This design was run with a modified .lib file in place of the original IHP SG13G2 PDK's. Gate delays, capacitances and power were changed (see the excerpt below), so these are not the results of the original IHP SG13G2. The PDK's .lef, .gds and wire RC files are unchanged.

`src/rtl/forward_grant_arbiter.sv`:
```
// forward_grant_arbiter
// Responder side of the forward_req / forward_resp / forward_finish handshake.
// This block arbitrates NUM_PORT requesters for one shared forward path.
// - Arbitration is round-robin, and only one grant is outstanding at a time.
// - New grants are issued only while i_fwd_window is high.
// - A grant is held until the owner pulses finish or the watchdog expires.
// All outputs are registered.
module forward_grant_arbiter #(
    parameter int NUM_PORT    = 2,
    parameter int TIMEOUT_CYC = 4096,
    parameter int CNT_W       = 16
) (
    input  logic                          i_clk,
    input  logic                          i_rst,
    input  logic                          i_fwd_window,
    input  logic [NUM_PORT-1:0]           i_forward_req,
    output logic [NUM_PORT-1:0]           o_forward_resp,
    input  logic [NUM_PORT-1:0]           i_forward_finish,
    output logic                          o_busy,
    output logic [$clog2(NUM_PORT)-1:0]   o_owner,
    output logic                          o_timeout,
    output logic [NUM_PORT*CNT_W-1:0]     o_grant_cnt
);

    localparam int unsigned NP   = NUM_PORT;
    localparam int          OW   = $clog2(NUM_PORT);
    localparam int          WD_W = $clog2(TIMEOUT_CYC);

    localparam logic [WD_W-1:0]  WD_LAST = WD_W'(TIMEOUT_CYC - 1);
    localparam logic [OW-1:0]    PORT_LAST = OW'(NUM_PORT - 1);
    localparam logic [CNT_W-1:0] CNT_MAX = '1;

    typedef enum logic [1:0] {
        S_IDLE  = 2'd0,
        S_GRANT = 2'd1,
        S_BUSY  = 2'd2
    } state_t;

    state_t              r_state;
    logic [NUM_PORT-1:0] r_resp;
    logic                r_busy;
    logic [OW-1:0]       r_owner;
    logic                r_timeout;
    logic [OW-1:0]       r_rr;
    logic [WD_W-1:0]     r_wdog;
    logic [CNT_W-1:0]    r_cnt [NUM_PORT];

    logic                w_found;
    logic [OW-1:0]       w_winner;
    logic [OW-1:0]       w_idx;

    // Winner selection: the first requesting port at or after the rr pointer, with wrap-around.
    always_comb begin
        w_found  = 1'b0;
        w_winner = '0;
        w_idx    = '0;
        for (int unsigned i = 0; i < NP; i++) begin
            w_idx = OW'((32'(r_rr) + i) % NP);
            if (!w_found && i_forward_req[w_idx]) begin
                w_found  = 1'b1;
                w_winner = w_idx;
            end
        end
    end

    // Grant FSM, together with its registered outputs, rr pointer, watchdog and grant counters.
    // The watchdog is cleared on entry to GRANT and also counts the GRANT cycle.
    // As a result, the forced release pulse lands TIMEOUT_CYC cycles after the resp pulse.
    always_ff @(posedge i_clk or negedge i_rst) begin
        if (!i_rst) begin
            r_state   <= S_IDLE;
            r_resp    <= '0;
            r_busy    <= 1'b0;
            r_owner   <= '0;
            r_timeout <= 1'b0;
            r_rr      <= '0;
            r_wdog    <= '0;
            for (int unsigned p = 0; p < NP; p++) begin
                r_cnt[p] <= '0;
            end
        end else begin
            r_resp    <= '0;
            r_timeout <= 1'b0;
            case (r_state)
                S_IDLE: begin
                    if (i_fwd_window && w_found) begin
                        r_state          <= S_GRANT;
                        r_resp[w_winner] <= 1'b1;
                        r_busy           <= 1'b1;
                        r_owner          <= w_winner;
                        r_rr             <= (w_winner == PORT_LAST) ? '0 : w_winner + 1'b1;
                        r_wdog           <= '0;
                        if (r_cnt[w_winner] != CNT_MAX) begin
                            r_cnt[w_winner] <= r_cnt[w_winner] + 1'b1;
                        end
                    end
                end
                S_GRANT: begin
                    r_state <= S_BUSY;
                    r_wdog  <= r_wdog + 1'b1;
                end
                S_BUSY: begin
                    if (i_forward_finish[r_owner]) begin
                        r_state <= S_IDLE;
                        r_busy  <= 1'b0;
                    end else if (r_wdog == WD_LAST) begin
                        r_state   <= S_IDLE;
                        r_busy    <= 1'b0;
                        r_timeout <= 1'b1;
                    end else begin
                        r_wdog <= r_wdog + 1'b1;
                    end
                end
                default: begin
                    r_state <= S_IDLE;
                    r_busy  <= 1'b0;
                end
            endcase
        end
    end

    // Pack the per-port counters into the flat output bus, with port 0 in the LSBs.
    always_comb begin
        o_grant_cnt = '0;
        for (int unsigned p = 0; p < NP; p++) begin
            o_grant_cnt[p*CNT_W +: CNT_W] = r_cnt[p];
        end
    end

    assign o_forward_resp = r_resp;
    assign o_busy         = r_busy;
    assign o_owner        = r_owner;
    assign o_timeout      = r_timeout;

endmodule

```
`config.mk`:
```
export PLATFORM = ihp-sg13g2
export DESIGN_NAME = forward_grant_arbiter
export DESIGN_NICKNAME = d
export VERILOG_FILES = /design/src/rtl/forward_grant_arbiter.sv
export SDC_FILE = /design/constraint.sdc
export NUM_CORES = 1
export LEC_CHECK = 0
export BUFFER_PORTS_ARGS = -buffer_cell sg13g2_buf_2
export CAP_MARGIN = 20
export CORE_MARGIN = 24
export CORE_UTILIZATION = 31
export CTS_CLUSTER_SIZE = 6
export DETAILED_ROUTE_END_ITERATION = 10
export LIB_FILES = /design/modified/sg13g2_stdcell_typ_1p20V_25C.lib
export PLACE_DENSITY = 0.54
export SETUP_SLACK_MARGIN = 0.3
export SLEW_MARGIN = 20
export SYNTH_ARGS = -nofsm -noshare
export SYNTH_HDL_FRONTEND = slang
export SYNTH_SLANG_ARGS = --single-unit
```
`constraint.sdc`:
```
create_clock -name i_clk -period 4.75 [get_ports i_clk]
set_clock_uncertainty 0.15 [all_clocks]
set_input_delay 0.2375 -clock i_clk [delete_from_list [all_inputs] [get_ports i_clk]]
set_output_delay 0.2375 -clock i_clk [all_outputs]
set_load 0.02 [all_outputs]
```
`ihp-sg13g2_excerpts/config.mk`:
```
# Excerpt of ihp-sg13g2/config.mk
# The design's config.mk overrides what is set with ?=.
export DONT_USE_CELLS += \
sg13g2_lgcp_1 \
sg13g2_sighold \
sg13g2_slgcp_1 \
sg13g2_dfrbp_2
export IO_PLACER_V ?= Metal2
export IO_PLACER_H ?= Metal3
export MIN_ROUTING_LAYER    ?= Metal2
export MAX_ROUTING_LAYER    ?= Metal5
```
`ihp-sg13g2_excerpts/tech.lef`:
```
# Excerpt of ihp-sg13g2/lef/sg13g2_tech.lef
LAYER Metal2
  TYPE ROUTING ;
  DIRECTION VERTICAL ;
  PITCH 0.48 ;
  WIDTH 0.20 ;
END Metal2
LAYER Metal3
  TYPE ROUTING ;
  DIRECTION HORIZONTAL ;
  PITCH 0.42 ;
  WIDTH 0.20 ;
END Metal3
LAYER Metal4
  TYPE ROUTING ;
  DIRECTION VERTICAL ;
  PITCH 0.48 ;
  WIDTH 0.20 ;
END Metal4
LAYER Metal5
  TYPE ROUTING ;
  DIRECTION HORIZONTAL ;
  PITCH 0.42 ;
  WIDTH 0.20 ;
END Metal5
# Excerpt of ihp-sg13g2/lef/sg13g2_stdcell.lef
SITE CoreSite
  CLASS CORE ;
  SIZE 0.48 BY 3.78 ;
END CoreSite
```
`ihp-sg13g2_excerpts/setRC.tcl`:
```
# Excerpt of ihp-sg13g2/setRC.tcl
# Resistance in kohm and capacitance in pF, per um of wire. Final timing uses extracted values instead.
set_layer_rc -layer Metal2 -resistance 2.53519E-03 -capacitance 1.69121E-04
set_layer_rc -layer Metal3 -resistance 1.54329E-03 -capacitance 1.82832E-04
set_layer_rc -layer Metal4 -resistance 6.31424E-04 -capacitance 1.66454E-04
set_layer_rc -layer Metal5 -resistance 6.84051E-04 -capacitance 8.57431E-05
set_wire_rc -signal -resistance 2.07259E-03 -capacitance 1.73072E-04
set_wire_rc -clock -resistance 2.48603E-03 -capacitance 1.44812E-04
```
`ihp-sg13g2_excerpts/modified/cells.lib`:
```
/* modified .lib (not the original values) */
/* An excerpt, not the whole library; the values are the modified ones that the flow read. Cells:
   for some kinds of gate, the type with the most instances after synthesis of run 1. Some cells of
   the worst setup path after synthesis of run 1 are included. Delay tables are given for some arcs
   of that path, cut to the rows and columns near its slews and loads. Where several tables fit an
   arc's edges, the slowest sets its delay; tables that set no delay on this path are left out. The
   other tables are samples, cut to their first index points. Other cells, attributes and tables are
   omitted. */
/* /design/modified/sg13g2_stdcell_typ_1p20V_25C.lib (modified) */
library (sg13g2_stdcell_typ_1p20V_25C) {
  delay_model : table_lookup;
  capacitive_load_unit (1,pf);
  leakage_power_unit : "1pW";
  time_unit : "1ns";
  voltage_unit : "1V";
  nom_voltage : 1.2;
  power_lut_template (POWER_7x7ds1) {
    variable_1 : input_transition_time;
    variable_2 : total_output_net_capacitance;
  }
  lu_table_template (TIMING_DELAY_7x7ds1) {
    variable_1 : input_net_transition;
    variable_2 : total_output_net_capacitance;
  }
  power_lut_template (passive_POWER_7x1ds1) {
    variable_1 : input_transition_time;
  }
  cell (sg13g2_a21oi_1) {
    area : 9.072;
    cell_leakage_power : 151.11;
    pin (Y) {
      direction : "output";
      function : "!((A1*A2)+B1)";
    }
    pin (A1) {
      direction : "input";
      capacitance : 0.00367698;
    }
    pin (A2) {
      direction : "input";
      capacitance : 0.00372038;
    }
    pin (B1) {
      direction : "input";
      capacitance : 0.00351151;
    }
  }
  cell (sg13g2_a22oi_1) {
    area : 10.8486;
    pin (Y) {
      direction : "output";
      function : "!((A1*A2)+(B1*B2))";
      timing () {
        related_pin : "B1";
        timing_sense : negative_unate;
        timing_type : combinational;
        when : "(A1 * !A2)";
        cell_fall (TIMING_DELAY_7x7ds1) {
          index_1 ("0.0186, 0.0966");
          index_2 ("0.001, 0.0234, 0.039");
          values ( \
            "0.0357534, 0.120596, 0.178762", \
            "0.0592172, 0.154495, 0.213339" \
          );
        }
      }
    }
    pin (A1) {
      direction : "input";
      capacitance : 0.0037864;
    }
    pin (A2) {
      direction : "input";
      capacitance : 0.00377674;
    }
    pin (B1) {
      direction : "input";
      capacitance : 0.0037062;
    }
    pin (B2) {
      direction : "input";
      capacitance : 0.00367878;
    }
  }
  cell (sg13g2_and2_1) {
    area : 9.072;
    pin (X) {
      direction : "output";
      function : "(A*B)";
      timing () {
        related_pin : "A";
        timing_sense : positive_unate;
        timing_type : combinational;
        cell_rise (TIMING_DELAY_7x7ds1) {
          index_1 ("0.0966, 0.174");
          index_2 ("0.001, 0.0234");
          values ( \
            "0.0886385, 0.151421", \
            "0.10765, 0.171176" \
          );
        }
      }
    }
    pin (A) {
      direction : "input";
      capacitance : 0.00251713;
    }
    pin (B) {
      direction : "input";
      capacitance : 0.00251076;
    }
  }
  cell (sg13g2_and4_1) {
    area : 14.5152;
    cell_leakage_power : 168.619;
    pin (X) {
      direction : "output";
      function : "(A*B*C*D)";
    }
    pin (A) {
      direction : "input";
      capacitance : 0.00234607;
    }
    pin (B) {
      direction : "input";
      capacitance : 0.00247083;
    }
    pin (C) {
      direction : "input";
      capacitance : 0.00246628;
    }
    pin (D) {
      direction : "input";
      capacitance : 0.00247416;
    }
  }
  cell (sg13g2_buf_8) {
    area : 23.5872;
    cell_leakage_power : 602.64;
    pin (X) {
      direction : "output";
      function : "A";
      timing () {
        related_pin : "A";
        timing_sense : positive_unate;
        timing_type : combinational;
        cell_rise (TIMING_DELAY_7x7ds1) {
          index_1 ("0.0966, 0.174");
          index_2 ("0.001, 0.1872, 0.312");
          values ( \
            "0.135834, 0.243158, 0.306549", \
            "0.1715, 0.281671, 0.344926" \
          );
        }
      }
    }
    pin (A) {
      direction : "input";
      capacitance : 0.00899407;
    }
  }
  cell (sg13g2_dfrbpq_1) {
    area : 48.9888;
    cell_leakage_power : 398.202;
    pin (Q) {
      direction : "output";
      function : "IQ";
      timing () {
        related_pin : "CLK";
        timing_sense : non_unate;
        timing_type : rising_edge;
        cell_rise (TIMING_DELAY_7x7ds1) {
          index_1 ("0.0186, 0.0966, 0.174");
          index_2 ("0.0234, 0.039, 0.0648, 0.108");
          values ( \
            "0.217125, 0.259575, 0.330007, 0.447158", \
            "0.254508, 0.297071, 0.367153, 0.484382", \
            "0.279545, 0.322098, 0.392169, 0.509361" \
          );
        }
      }
    }
    pin (CLK) {
      direction : "input";
      capacitance : 0.00387755;
      internal_power () {
        rise_power (passive_POWER_7x1ds1) {
          index_1 ("0.0186, 0.0966, 0.174");
          values ( \
            "0.0209889, 0.0202549, 0.0203051" \
          );
        }
      }
    }
    pin (D) {
      direction : "input";
      capacitance : 0.00198747;
    }
    pin (RESET_B) {
      direction : "input";
      capacitance : 0.00712132;
    }
    ff (IQ,IQN) {
      clear : "RESET_B'";
      clocked_on : "CLK";
      next_state : "D";
    }
  }
  cell (sg13g2_inv_1) {
    area : 5.4432;
    cell_leakage_power : 49.7725;
    pin (Y) {
      direction : "output";
      function : "!(A)";
      timing () {
        related_pin : "A";
        timing_sense : negative_unate;
        timing_type : combinational;
        cell_rise (TIMING_DELAY_7x7ds1) {
          index_1 ("0.0186, 0.0966");
          index_2 ("0.001, 0.0234");
          values ( \
            "0.0236494, 0.0976314", \
            "0.0458084, 0.146486" \
          );
        }
      }
    }
    pin (A) {
      direction : "input";
      capacitance : 0.00278143;
    }
  }
  cell (sg13g2_mux2_1) {
    area : 18.144;
    cell_leakage_power : 337.484;
    pin (X) {
      direction : "output";
      function : "(!S*A0)+(S*A1)";
      timing () {
        related_pin : "A0";
        timing_sense : positive_unate;
        timing_type : combinational;
        cell_rise (TIMING_DELAY_7x7ds1) {
          index_1 ("0.0186, 0.0966, 0.174");
          index_2 ("0.001, 0.0234, 0.039");
          values ( \
            "0.0948702, 0.179673, 0.232977", \
            "0.137516, 0.222718, 0.276138", \
            "0.166536, 0.252811, 0.306403" \
          );
        }
      }
    }
    pin (A0) {
      direction : "input";
      capacitance : 0.00392058;
    }
    pin (A1) {
      direction : "input";
      capacitance : 0.0040673;
    }
    pin (S) {
      direction : "input";
      capacitance : 0.00712094;
    }
  }
  cell (sg13g2_nand3_1) {
    area : 9.072;
    cell_leakage_power : 119.443;
    pin (Y) {
      direction : "output";
      function : "!(A*B*C)";
      internal_power () {
        related_pin : "C";
        rise_power (POWER_7x7ds1) {
          index_1 ("0.0186, 0.0966");
          index_2 ("0.001, 0.0234, 0.039");
          values ( \
            "0.00295703, 0.00297202, 0.00292221", \
            "0.00269009, 0.00283787, 0.00283058" \
          );
        }
      }
    }
    pin (A) {
      direction : "input";
      capacitance : 0.00334053;
    }
    pin (B) {
      direction : "input";
      capacitance : 0.00349101;
    }
    pin (C) {
      direction : "input";
      capacitance : 0.00345584;
    }
  }
  cell (sg13g2_nand3b_1) {
    area : 12.7008;
    pin (Y) {
      direction : "output";
      function : "!(!A_N*B*C)";
      timing () {
        related_pin : "A_N";
        timing_sense : positive_unate;
        timing_type : combinational;
        cell_rise (TIMING_DELAY_7x7ds1) {
          index_1 ("0.0186, 0.0966, 0.174");
          index_2 ("0.001, 0.0234");
          values ( \
            "0.069184, 0.15057", \
            "0.111317, 0.193501", \
            "0.138075, 0.220815" \
          );
        }
      }
    }
    pin (A_N) {
      direction : "input";
      capacitance : 0.00257817;
    }
    pin (B) {
      direction : "input";
      capacitance : 0.00344878;
    }
    pin (C) {
      direction : "input";
      capacitance : 0.00346821;
    }
  }
  cell (sg13g2_nor2_1) {
    area : 7.2576;
    cell_leakage_power : 116.093;
    pin (Y) {
      direction : "output";
      function : "!(A+B)";
    }
    pin (A) {
      direction : "input";
      capacitance : 0.00386166;
    }
    pin (B) {
      direction : "input";
      capacitance : 0.00370721;
    }
  }
  cell (sg13g2_nor3_2) {
    area : 16.3296;
    pin (Y) {
      direction : "output";
      function : "!(A+B+C)";
      timing () {
        related_pin : "B";
        timing_sense : negative_unate;
        timing_type : combinational;
        cell_rise (TIMING_DELAY_7x7ds1) {
          index_1 ("0.0186, 0.0966, 0.174, 0.3294");
          index_2 ("0.001, 0.0468, 0.078");
          values ( \
            "0.0614626, 0.255925, 0.386313", \
            "0.0847814, 0.283564, 0.414466", \
            "0.0986147, 0.308441, 0.439593", \
            "0.115726, 0.355942, 0.490304" \
          );
        }
      }
    }
    pin (A) {
      direction : "input";
      capacitance : 0.00731481;
    }
    pin (B) {
      direction : "input";
      capacitance : 0.00730479;
    }
    pin (C) {
      direction : "input";
      capacitance : 0.00707625;
    }
  }
  cell (sg13g2_o21ai_1) {
    area : 9.072;
    cell_leakage_power : 141.837;
    pin (Y) {
      direction : "output";
      function : "!((A1+A2)*B1)";
      timing () {
        related_pin : "A1";
        timing_sense : negative_unate;
        timing_type : combinational;
        cell_rise (TIMING_DELAY_7x7ds1) {
          index_1 ("0.0186, 0.0966");
          index_2 ("0.001, 0.0234, 0.039");
          values ( \
            "0.106278, 0.355567, 0.526265", \
            "0.151604, 0.407091, 0.578238" \
          );
        }
      }
    }
    pin (A1) {
      direction : "input";
      capacitance : 0.00411329;
    }
    pin (A2) {
      direction : "input";
      capacitance : 0.00407553;
    }
    pin (B1) {
      direction : "input";
      capacitance : 0.00391575;
    }
  }
  cell (sg13g2_or3_2) {
    area : 14.5152;
    cell_leakage_power : 170.385;
    pin (X) {
      direction : "output";
      function : "(A+B+C)";
      timing () {
        related_pin : "A";
        timing_sense : positive_unate;
        timing_type : combinational;
        cell_rise (TIMING_DELAY_7x7ds1) {
          index_1 ("0.0186, 0.0966");
          index_2 ("0.001, 0.0468");
          values ( \
            "0.0841496, 0.167382", \
            "0.133617, 0.217648" \
          );
        }
      }
    }
    pin (A) {
      direction : "input";
      capacitance : 0.00341311;
    }
    pin (B) {
      direction : "input";
      capacitance : 0.00332843;
    }
    pin (C) {
      direction : "input";
      capacitance : 0.00316366;
    }
  }
  cell (sg13g2_xnor2_1) {
    area : 14.5152;
    cell_leakage_power : 200.61;
    pin (Y) {
      direction : "output";
      function : "!(A^B)";
      timing () {
        related_pin : "B";
        timing_sense : positive_unate;
        timing_type : combinational;
        when : "A";
        cell_rise (TIMING_DELAY_7x7ds1) {
          index_1 ("0.0186, 0.0966");
          index_2 ("0.001, 0.0234");
          values ( \
            "0.0660297, 0.130849", \
            "0.0973211, 0.163602" \
          );
        }
      }
      internal_power () {
        related_pin : "B";
        rise_power (POWER_7x7ds1) {
          index_1 ("0.0186, 0.0966");
          index_2 ("0.001, 0.0234, 0.039");
          values ( \
            "0.00835239, 0.00831768, 0.00812819", \
            "0.00799834, 0.00816388, 0.00812365" \
          );
        }
      }
    }
    pin (A) {
      direction : "input";
      capacitance : 0.00663371;
    }
    pin (B) {
      direction : "input";
      capacitance : 0.00600421;
    }
  }
}
```
The following results are with the modified .lib, not the original.
## Word level (Yosys, flattened, before mapping)

Cells that the tools add are included.

- Flip-flop bits (word level): 52
- Input port bits: 7
- Output and inout bits: 37
- Logic and storage cells: 78

- $add $sub $neg: 4
- Magnitude comparators: 7
- Equal/unequal tests: 8
- Mux-type cells: 36
- Bitwise gates (word level): 2
- Reductions and logical operators: 12

Operators by type and width:

| kind | count |
|---|---|
| 16-bit 2-to-1 mux | 4 |
| 12-bit 2-to-1 mux | 3 |
| 12-bit one-hot mux with 3 select lines | 1 |
| 32-bit bitwise mux | 1 |
| 1-bit 2-to-1 mux | 18 |
| 16-bit by 1-bit adder with 16-bit output, second input constant | 1 |
| 16-bit demux with 1-bit select | 1 |
| 16-bit inequality test, second input constant | 1 |
| 12-bit by 1-bit adder with 12-bit output, second input constant | 1 |
| 12-bit equality test, second input constant | 1 |
| 2-bit 2-to-1 mux | 5 |
| 1-bit by 2-bit less-than comparator with 1-bit output, second input constant | 4 |
| 2-bit inequality test, second input constant | 3 |
| 2-bit one-hot mux with 3 select lines | 1 |
| 3-bit AND reduction | 2 |
| 1-bit logical AND | 4 |
| 2-bit AND reduction | 2 |
| 4-bit AND reduction | 1 |
| 3-bit inequality test, second input constant | 1 |
| 1-bit one-hot mux with 3 select lines | 1 |
| 3-bit nonzero test | 1 |
| 1-bit adder, second input constant | 2 |
| 2-bit by 1-bit equality test with 1-bit output, second input constant | 1 |
| 2-bit equality test, second input constant | 1 |
| other kinds (8) | 8 |

## Longest topological paths before layout

Gate-level depths: netlist of run 1.

- Word-level depth: 12
- Mapped depth: 9

## Least setup slack after synthesis of run 1

Ideal clock, no wire load.

- Path type: reg-to-reg
- Start point: reg r_cnt, in the netlist o_grant_cnt[0]
- End point: reg r_cnt, in the netlist o_grant_cnt[24]
- Setup time: 0.126 ns
- Arrival: 1.448 ns
- Data required time: 4.474 ns
- Path slack: 3.026 ns
- Cell stages (with the launch flop): 10
- Path through: dfrbpq_1 > and4_1 > buf_1 > and2_1 > a22oi_1 > buf_2 > nor3_2 > buf_8 > nand3b_1 > xnor2_1

- Cells in the longest elaborated chain, start to end: 5

Ends and longest elaborated chain:

| item | line | source |
|---|---|---|
| from (decl) | 46 | `logic [CNT_W-1:0] r_cnt [NUM_PORT];` |
| from (signal, indexed assignment) | 94 | `r_cnt[w_winner] <= r_cnt[w_winner] + 1'b1;` |
| 16-bit 2-to-1 mux (implied by the code) (*) (3 in a row) | 93, 94 |  |
| 16-bit by 1-bit adder with 16-bit output or 16-bit inequality test (tied branches) | 94, 93 |  |
| 32-bit bitwise mux or 3-bit AND reduction (tied branches) | - |  |

Every way passes the cells marked *; elsewhere a longest branch is shown, timed or not. The select of a mux whose other input is x is not followed.
A chain may end at the register's enable or synchronous reset.

## Use of the excerpt's cells after synthesis of run 1

Instances and area:

| cell type | count | area (sq um) |
|---|---|---|
| dfrbpq_1 | 52 | 2547.4 |
| nor2_1 | 22 | 159.7 |
| nand3_1 | 21 | 190.5 |
| o21ai_1 | 18 | 163.3 |
| xnor2_1 | 12 | 174.2 |
| a21oi_1 | 12 | 108.9 |
| inv_1 | 8 | 43.5 |
| and4_1 | 7 | 101.6 |
| and2_1 | 7 | 63.5 |
| mux2_1 | 5 | 90.7 |
| buf_8 | 4 | 94.3 |
| nand3b_1 | 4 | 50.8 |
| nor3_2 | 3 | 49.0 |
| a22oi_1 | 2 | 21.7 |
| or3_2 | 1 | 14.5 |
| types not in the excerpt (21) | 91 | 961.6 |
| total | 269 | 4835.3 |

## Worst setup path after synthesis of run 1, arc by arc

Ideal clock, no wire load.

- Path type: reg-to-reg
- Clock arrival at the launching flip-flop: 0.0000 ns

Arc by arc:

| cell type | arc | edge in and out | input transition (ns) | output load (pF) | arc delay (ns) |
|---|---|---|---|---|---|
| dfrbpq_1 | CLK to Q | rise to rise | 0.0000 | 0.0400 | 0.2533 |
| and4_1 | B to X | rise to rise | 0.1661 | 0.0024 | 0.1651 |
| buf_1 | A to X | rise to rise | 0.0351 | 0.0220 | 0.1714 |
| and2_1 | A to X | rise to rise | 0.1421 | 0.0076 | 0.1186 |
| a22oi_1 | B1 to Y | rise to fall | 0.0432 | 0.0027 | 0.0499 |
| buf_2 | A to X | fall to fall | 0.0570 | 0.0440 | 0.1990 |
| nor3_2 | B to Y | fall to rise | 0.1135 | 0.0118 | 0.1350 |
| buf_8 | A to X | rise to rise | 0.1142 | 0.0357 | 0.1641 |
| nand3b_1 | A_N to Y | rise to rise | 0.0511 | 0.0060 | 0.1051 |
| xnor2_1 | B to Y | rise to rise | 0.0622 | 0.0020 | 0.0864 |

- Arrival: 1.4479 ns
- Data required time: 4.4737 ns
- Path slack: 3.0258 ns

The following results are with the modified .lib, not the original.
==> metrics.md, run 1 <==
| Metric | Value |
|---|---|
| Overflow after GRT | 0 |
| Leakage | 566.6 nW |
| Tightest Pin Transition | 0.4124 ns |
| CP required | 4.75 ns |
| Inst Count DP | 317 |
| Period minus WS final | 2.205 ns |
| Status | complete, no violations |
| Antenna Cells | 0 |
| Startpoint Class | input pin |
| Reg clk slew, reported paths | 0.08 ns |
| Gr usage total | 4.171% |
| Clock Tree Buf Depth | 2 |
| Final period utilization | 46.41% |
| Initial antenna violation count | 0 |
| Relative slew slack | 83.55% |
| Max-fanout violation count | 0 |
| CTS tree | built |
| Register area share after synthesis | 52.68% |
| Die footprint | 0.02989 mm2 |
| Routability congestion estimate | 0.4956 |
| Synthesized Nets | 276 |
| Vias in the first global route | 2223 |
| Final WL | 9.113 mm |
| CP max FO | 8 |
| CP Capture Type | asynchronous set/reset pin |
| Setup ws final | 2.545 ns |
| FF+latch count, synth | 52 |
| Worst hold path type | input pin to flip-flop |
| Die Ht | 172.9 um |
| Via Count | 2097 |
| Crit Path Category | input pin to asynchronous set/reset pin |
| Nets@finish | 336 |
| Max Cap Violations | 0 |
| Dpl ws | 2.445 ns |
| Skew-Pair Late Insertion Delay | 0.38 ns |
| Area added between synthesis and finish | 11.44% |
| Largest net degree at the start of global routing | 9 |
| First-pass GRT wire length | 14.42 mm |
| Die width | 172.9 um |
| RSZ-0062 raised after global routing | no |
| Worst path bufs/invs | 5 |
| Drt initial violations | 86 |
| Num rows | 32 |
| Endpoints failing setup | 0 |
| Crit path max-delay family | buffers and inverters |
| Critical Path Most Common Cell | buf_1 |
| CP Launch Point | i_rst |
| Max-slew violations | 0 |
| Power density over cell area | 362.6 mW/mm2 |
| Core area | 0.01510 mm2 |
| VDD IR max | 0.009292 V |
| Setup_tns | 0 ns |
| Worst-case reg-to-reg path depth | 8 |
| RR Startpoint | o_grant_cnt[16] |
| Htree depth | 3 |
| Synth cell types | 36 |
| Residual DRC | 0 |
| Final Non-Filler Cells | 331 |
| Number of routed nets with antenna violations | 0 |
| Hold_sp | i_forward_finish[1] |
| Post-Syn Area | 0.004835 mm2 |
| Hold depth | 4 |
| Hold Slack | 0.04398 ns |
| Data arrival, critical path | 2.20 ns |
| N_taps | 0 |
| IO Port Bufs | 43 |
| Worst path cell trace | dlygate4sd3_1 > buf_2 > buf_1 > buf_1 > buf_1 |
| Initial core utilization | 32.03% |
| Drt via density | 6.335 |
| CTS Root Cell | buf_4 |
| WL per Instance | 27.53 um |
| Top-Level Pins | 44 |
| Fmax | 453.6 MHz |
| Crit-path slowest cell | dlygate4sd3_1 |
| Fin. Hold Viols | 0 |
| Final HPWL DP | 7.106 mm |
| Crit path largest cell delay | 0.50 ns |
| Share of layout cells above drive strength 1 | 21.15% |
| Clock Sinks | 52 |
| Mapped Cells | 269 |
| Levels on crit path | 5 |
| DR pass1 iterations | 4 |
| Avg Cell Area, Syn | 17.98 um2 |
| Num CTS Buffers | 9 |
| Synth Warn # | 1 |
==> tightest hold or removal path, stage by stage <==
cell and delay [ns]:
buf_2 0.08, nand2_1 0.07, nand4_1 0.11, nor2_1 0.06
==> registers in the layout (all words and copies together), names as in the netlist <==
register / flops
o_grant_cnt: 32
r_wdog: 12
o_forward_resp: 2
r_state: 2
o_busy: 1
o_owner: 1
o_timeout: 1
r_rr: 1
==> cell usage after synthesis, drive strengths merged <==
| cell | number | share of area, % |
|---|---|---|
| dfrbpq | 52 | 53 |
| and4 | 7 | 2.1 |
| a21oi | 14 | 2.9 |
| nor2 | 24 | 3.8 |
| and2 | 7 | 1.3 |
| nor3 | 10 | 2.3 |
| nand4 | 14 | 3.2 |
| and3 | 3 | 0.79 |
| nor4 | 5 | 1.1 |
| inv | 11 | 1.4 |
| or3 | 1 | 0.30 |
| or4 | 1 | 0.30 |
| nand2 | 19 | 3.0 |
| a22oi | 2 | 0.45 |
| xnor2 | 12 | 3.6 |
| nand3b | 4 | 1.1 |
| or2 | 1 | 0.19 |
| o21ai | 18 | 3.4 |
| nand2b | 6 | 1.2 |
| nor2b | 3 | 0.56 |
| a221oi | 1 | 0.30 |
| a21o | 6 | 1.6 |
| buf | 10 | 3.1 |
| mux2 | 5 | 1.9 |
| nand3 | 21 | 3.9 |
| xor2 | 12 | 3.6 |
==> report_power, final <==
group,internal [mW],total [mW],switching [mW]
Clock,0.180,0.294,0.113
Combinational,0.133,0.283,0.150
Sequential,1.31,1.38,0.0630
==> per-stage QoR <==
step / area (um2) / utilization [%] / total power [mW]
after floorplan: 4835 / - / 1.595
after global placement: 5184 / 34.34 / 1.691
after detailed placement: 5184 / 34.34 / 1.693
after CTS: 5389 / 35.70 / 1.968
after global routing: 5389 / 35.70 / 2.013
final: 5389 / 35.70 / 1.954
==> worst paths after layout <==
| check | to | slack [ns] |
|---|---|---|
| max | o_timeout | 2.55 |
| min | o_timeout | 0.04 |
| max reg2reg | o_grant_cnt[17] | 2.55 |
| min reg2reg | o_grant_cnt[3] | 0.16 |
| max in group i_clk | o_grant_cnt[17] | 2.55 |
| min in group asynchronous | o_grant_cnt[13] | 0.53 |
==> metal layers <==
layer   up-vias  track usage, %  routed length (um)
Metal4        0               0                  22
Metal5        -               0                   0
Metal1     1110               -                   -
Metal2      981           10.15                4876
Metal3        6           6.875                4215
==> cell usage in the layout, fill, tap and decap left out <==
cell,instances
buf_2,43
o21ai_1,18
a21oi_1,12
nand2_1,17
inv_1,8
xor2_1,12
and2_1,7
a221oi_1,1
inv_2,2
inv_4,1
nand3_1,21
dlygate4sd3_1,1
nor4_1,5
buf_4,13
nor3_2,3
nand2_2,2
mux2_1,5
buf_1,15
nand3b_1,4
dfrbpq_1,52
or4_1,1
nor2_2,2
or2_1,1
nand2b_1,5
nor3_1,7
xnor2_1,12
a22oi_1,2
nor2b_1,3
and3_1,3
a21oi_2,2
a21o_1,6
nor2_1,22
and4_1,7
nand2b_2,1
nand4_1,14
or3_2,1
==> cell type report <==
class	count	area [um2]
multi-input cells	196	2068
clock buffers	13	188.7
inverters	11	68.95
fillers	986	9707
repair buffers	59	515.3
flip-flops and latches	52	2547
==> cell families after synthesis <==
logic type / share of synthesized area [%]
mux: 1.876
xor+xnor: 7.205
compound gates: 8.554
buf+inv: 4.540
flops: 52.68
simple gates: 25.14
==> timing repair <==
item                      4_1_cts  5_1_grt
hold endpoints to repair        3        0
hold buffers                    1        0
setup buffers                   0        0
resized for setup               0        0
Power figures use the tool's default switching activity.
==> run 2, diff against run 1 <==
==> constraint.sdc (replaced) <==
create_clock -name i_clk -period 2.13 [get_ports i_clk]
set_clock_uncertainty 0.15 [all_clocks]
set_input_delay 0.1065 -clock i_clk [delete_from_list [all_inputs] [get_ports i_clk]]
set_output_delay 0.1065 -clock i_clk [all_outputs]
set_load 0.02 [all_outputs]
The following results are with the modified .lib, not the original.
==> run 2 against run 1 <==
Net effect:
- combinational power rose to 2.7 times the previous value
- final area up 5.5%
- register-to-register slack got worse by 2.1 ns
- via count up 2.0%
- critical path depth up 2
- highest routed layer unchanged
==> metrics.md, run 2 (same netlist as run 1, synthesis figures left out) <==
| Metric | Value |
|---|---|
| Status | complete, no violations |
| Share of layout cells above drive strength 1 | 24.58% |
| Relative slew slack | 83.43% |
| Die footprint | 0.02989 mm2 |
| DR pass1 iterations | 4 |
| CP Capture Type | flip-flop |
| Setup_tns | 0 ns |
| Final WL | 9.348 mm |
| Endpoints failing setup | 0 |
| Die Ht | 172.9 um |
| Most common cell after layout, fill and taps aside | dfrbpq_1 |
| Routability congestion estimate | 0.4891 |
| Final core utilization | 37.66% |
| Metal2 WL | 4.965 mm |
| Tightest Pin Transition | 0.4155 ns |
| Die width | 172.9 um |
| Crit Path Category | flip-flop to flip-flop |
| Skew-Pair Late Insertion Delay | 0.38 ns |
| Area added between synthesis and finish | 17.56% |
| Residual DRC | 0 |
| Number of routed nets with antenna violations | 0 |
| Initial antenna violation count | 0 |
| IO Port Bufs | 43 |
| Max Cap Violations | 0 |
| CTS Root Cell | buf_4 |
| Top-Level Pins | 44 |
| Num rows | 32 |
| Metal4 wire len | 50 um |
| Max-fanout violation count | 0 |
| Metal3 WL | 4.332 mm |
| Most frequent cells in the layout | 49 x dfrbpq_1, 46 x buf_2, 27 x buf_1, 22 x nor2_1, 21 x nand3_1 |
| Clock Sinks | 52 |
| Drt initial violations | 81 |
| Fin. Hold Viols | 0 |
| Nets@finish | 359 |
| Data arrival, critical path | 1.81 ns |
| CP max FO | 7 |
| N_taps | 0 |
| Core area | 0.01510 mm2 |
| Overflow after GRT | 0 |
| Drt via density | 6.042 |
| Leakage | 552.4 nW |
| Num CTS Buffers | 9 |
| Antenna Cells | 0 |
| Max-slew violations | 0 |
| Fmax | 582.1 MHz |
| Reg clk slew, reported paths | 0.09 ns |
| CP required | 2.22 ns |
| CTS tree | built |
| Final period utilization | 80.65% |
| Worst hold path type | input pin to flip-flop |
| Startpoint Class | flip-flop |
| First-pass GRT wire length | 14.83 mm |
| Clock Tree Buf Depth | 2 |
| Via Count | 2139 |
| WL per Instance | 26.41 um |
| Htree depth | 3 |
| Final HPWL DP | 7.250 mm |
| RSZ-0062 raised after global routing | yes |
| Period minus WS final | 1.718 ns |
| Gr usage total | 4.271% |
| Max reg flops | 32 |
| Largest net degree at the start of global routing | 9 |
| Power density over cell area | 793.4 mW/mm2 |
| Initial core utilization | 32.03% |
| Vias in the first global route | 2304 |
| VDD IR max | 0.008673 V |
## run 2: cell count changes in the layout (fill, tap and decap cells not counted), sizes merged
| cell | previous run | this run |
|---|---|---|
| buf | 71 | 91 |
| dlygate4sd3 | 1 | 4 |
## run 2: metal layers
metal | share of wire, % | up-vias | GRT usage (%)
Metal3 | 46 | 16 | 7.228
Metal4 | 0.53 | 0 | 0
Metal2 | 53 | 964 | 10.15
Metal5 | 0 | - | 0
Metal1 | - | 1159 | -
## run 2: layout make-up
type | instances | area (um2)
clock buffers | 13 | 188.7
fillers | 994 | 9411
inverters | 11 | 68.95
multi-input cells | 196 | 2087
flip-flops and latches | 52 | 2553
repair buffers | 82 | 787.5
## run 2: through the flow
| step | setup WS [ns] | power [mW] | hold WS [ns] | area [um2] | std cells |
|---|---|---|---|---|---|
| finish | 0.4121 | 4.510 | 0.02783 | 5685 | 354 |
| global route | 0.2961 | 4.642 | 0.05194 | 5685 | 354 |
| CTS | 0.3037 | 4.482 | 0.01597 | 5547 | 340 |
| detailed placement | 0.2211 | 3.841 | 0.1339 | 5269 | 321 |
| global placement | 0.2467 | 3.836 | 0.1299 | 5269 | 321 |
| floorplan | 0.4058 | 3.558 | 0.05157 | 4835 | 269 |
## run 2: path summary, 6_finish.rpt
check	start	to	slack [ns]	cells past startpoint
min in group asynchronous	i_rst	o_grant_cnt[13]	0.42	2
max in group asynchronous	i_rst	r_wdog[0]	0.61	4
setup reg to reg	r_wdog[0]	r_wdog[9]	0.41	7
setup / recovery	r_wdog[0]	r_wdog[9]	0.41	7
hold reg to reg	o_grant_cnt[26]	o_grant_cnt[26]	0.15	1
hold / removal	i_fwd_window	o_busy	0.03	5
## run 2: power breakdown
| group | total, mW | switching, mW | internal (mW) |
|---|---|---|---|
| sequential | 3.08 | 0.142 | 2.94 |
| combinational | 0.766 | 0.347 | 0.419 |
| clock | 0.665 | 0.261 | 0.403 |
## run 2: critical path: stages, from the launching register on
cell,delay (ns)
dfrbpq_1,0.28
and4_1,0.23
and4_2,0.25
a21oi_2,0.10
nor2_2,0.14
buf_1,0.20
o21ai_1,0.15
o21ai_1,0.09
## run 2: repair_timing
action,CTS,global route
pin swaps,2,10
resized for setup,2,11
hold buffers,4,0
hold endpoints to repair,6,0
setup buffers,2,14
endpoints found under the setup margin,5,26
==> run 3, diff against run 2 <==
==> constraint.sdc (replaced) <==
create_clock -name i_clk -period 1.8 [get_ports i_clk]
set_clock_uncertainty 0.15 [all_clocks]
set_input_delay 0.09 -clock i_clk [delete_from_list [all_inputs] [get_ports i_clk]]
set_output_delay 0.09 -clock i_clk [all_outputs]
set_load 0.02 [all_outputs]
The following results are with the modified .lib, not the original.
==> run 3 against run 2 <==
Net effect:
- total power increased by 27%
- setup slack got worse by 0.32 ns
- register-to-register slack got worse by 0.32 ns
- sequential share of layout area decreased by 4.5 points
- count of clock-buffer cells in the layout increased by 3
- fmax increased by 0.50%
- critical path depth unchanged
- cell count increased by 17%
- flip-flop and latch count unchanged
- wire length increased by 11%
- combinational power increased by 71%
- global-route usage increased by 0.39 points
- critical endpoint is now o_grant_cnt[17]
==> metrics.md, run 3 (same netlist as run 1, synthesis figures left out) <==
| Metric | Value |
|---|---|
| Largest net degree at the start of global routing | 9 |
| CTS tree | built |
| CTS Root Cell | buf_4 |
| CP required | 1.91 ns |
| Most frequent cells in the layout | 73 x buf_1, 56 x buf_2, 38 x dfrbpq_1, 21 x nand3_1, 20 x nor2_1 |
| RR Startpoint | r_rr |
| CP max FO | 8 |
| Period minus WS final | 1.709 ns |
| Max Cap Violations | 0 |
| Relative slew slack | 82.61% |
| Die width | 172.9 um |
| Metal3 WL | 4.716 mm |
| Grt Metal2 use | 11.16% |
| Initial core utilization | 32.03% |
| Status | complete, no violations |
| Routability congestion estimate | 0.4817 |
| Setup slack, reg-to-reg | 0.09 ns |
| Worst path cell trace | nand2b_2 > nand2_2 > mux2_2 > nor3_2 > buf_8 > nand3b_1 > xnor2_1 |
| Drt via density | 5.928 |
| Skew-Pair Late Insertion Delay | 0.38 ns |
| RSZ-0062 raised after global routing | yes |
| Htree depth | 3 |
| Residual DRC | 0 |
| Final HPWL DP | 7.275 mm |
| Worst path bufs/invs | 1 |
| Drt initial violations | 107 |
| Crit path max-delay family | simple AND/OR/NAND/NOR gates |
| Share of layout cells above drive strength 1 | 32.13% |
| Metal3 Track Usage GR | 7.809% |
| Data arrival, critical path | 1.82 ns |
| Num CTS Buffers | 9 |
| Crit path largest cell delay | 0.27 ns |
| Num rows | 32 |
| Max reg flops | 32 |
| CP Launch Point | r_rr |
| Endpoints failing setup | 0 |
| Max-fanout violation count | 0 |
| DR pass1 iterations | 4 |
| Metal4 GRT Util | 0% |
| Final Instance Area | 0.006365 mm2 |
| Gr usage total | 4.656% |
| Initial antenna violation count | 0 |
| Metal2 WL | 5.626 mm |
| Worst hold path type | input pin to flip-flop |
| Levels on crit path | 7 |
| VDD IR max | 0.01319 V |
| First-pass GRT wire length | 16.23 mm |
| Power density over cell area | 903.5 mW/mm2 |
| Core area | 0.01510 mm2 |
| WL per Instance | 25.14 um |
| R2R Path End | o_grant_cnt[17] |
| Area post-placement | 0.005438 mm2 |
| Clock Sinks | 52 |
| Antenna Cells | 0 |
| CP Capture Type | flip-flop |
| Vias in the first global route | 2524 |
| Nets@finish | 416 |
| Final period utilization | 94.97% |
| N_taps | 0 |
| Setup_tns | 0 ns |
| Critical Path Sink | o_grant_cnt[17] |
| Fmax | 585.0 MHz |
| Fillers | 962 |
| Leakage | 522.0 nW |
| Crit-path slowest cell | mux2_2 |
| Startpoint Class | flip-flop |
| Top-Level Pins | 44 |
| Max-slew violations | 0 |
| Metal4 wire len | 65 um |
| Crit Path Category | flip-flop to flip-flop |
| Die Ht | 172.9 um |
| Worst-case reg-to-reg path depth | 7 |
| Clock Tree Buf Depth | 2 |
| Number of routed nets with antenna violations | 0 |
| Area added between synthesis and finish | 31.63% |
| Fin. Hold Viols | 0 |
| Reg clk slew, reported paths | 0.09 ns |
| Final WL | 10.41 mm |
| Via Count | 2454 |
| Overflow after GRT | 0 |
| Most common cell after layout, fill and taps aside | buf_1 |
| Gr busiest metal | Metal2 |
| IO Port Bufs | 43 |
| Die footprint | 0.02989 mm2 |
| Tightest Pin Transition | 0.4360 ns |
==> run 3: cell types whose count changed in the layout (fill, tap and decap cells not counted), sizes merged <==
cell         before  now
buf              91  153
dlygate4sd3       4    2
==> run 3: worst min path at each step <==
stage	to	slack [ns]	from	depth (start not counted)
floorplan	o_busy	0.04	i_rst	0
global placement	o_grant_cnt[3]	0.13	o_grant_cnt[3]	1
detailed placement	o_grant_cnt[3]	0.12	o_grant_cnt[3]	1
CTS	o_busy	0.004	i_fwd_window	5
global route	o_busy	0.05	i_fwd_window	5
finish	o_busy	0.03	i_fwd_window	5
==> run 3: layout make-up <==
cell class | instances | area (um2) | share of cell area [%]
Clock buffer | 16 | 210.5 | 3.307
Inverter | 11 | 72.58 | 1.140
Multi-Input combinational cell | 196 | 2210 | 34.72
Sequential cell | 52 | 2573 | 40.42
Timing Repair Buffer | 139 | 1299 | 20.41
==> run 3: through the flow <==
step	hold WS, ns	instances	power, mW	worst slack (ns)	utilization [%]
finish	0.02554	414	5.750	0.09057	42.16
detailed placement	0.1247	337	4.593	0.05801	36.02
floorplan	0.03507	269	4.265	0.2255	-
global route	0.04562	414	5.916	0.01870	42.16
CTS	0.003932	396	5.593	0.09648	40.70
global placement	0.1253	337	4.587	0.08977	36.02
==> run 3: tightest hold or removal path, cell delays in order <==
cell     delay (ns)
buf_2          0.09
o21ai_1        0.12
nor2_1         0.06
nor2_1         0.06
o21ai_1        0.09
==> run 3: timing repair <==
action                                  in CTS  in global routing
setup buffers                               41                 18
gates resized for setup                     33                 12
endpoints found under the setup margin      39                 43
hold buffers                                 2                  0
pin swaps                                   23                 15
endpoints found under the hold margin        2                  0
==> run 3: report_power, final <==
group          switching [mW]  internal [mW]
combinational           0.555          0.753
sequential              0.104           3.51
clock                   0.322          0.510
==> run 3: metal layers <==
metal | vias to the layer above | part of all wire, %
Metal5 | - | 0
Metal4 | 0 | 0.62
Metal3 | 23 | 45
Metal2 | 1153 | 54
Metal1 | 1278 | -
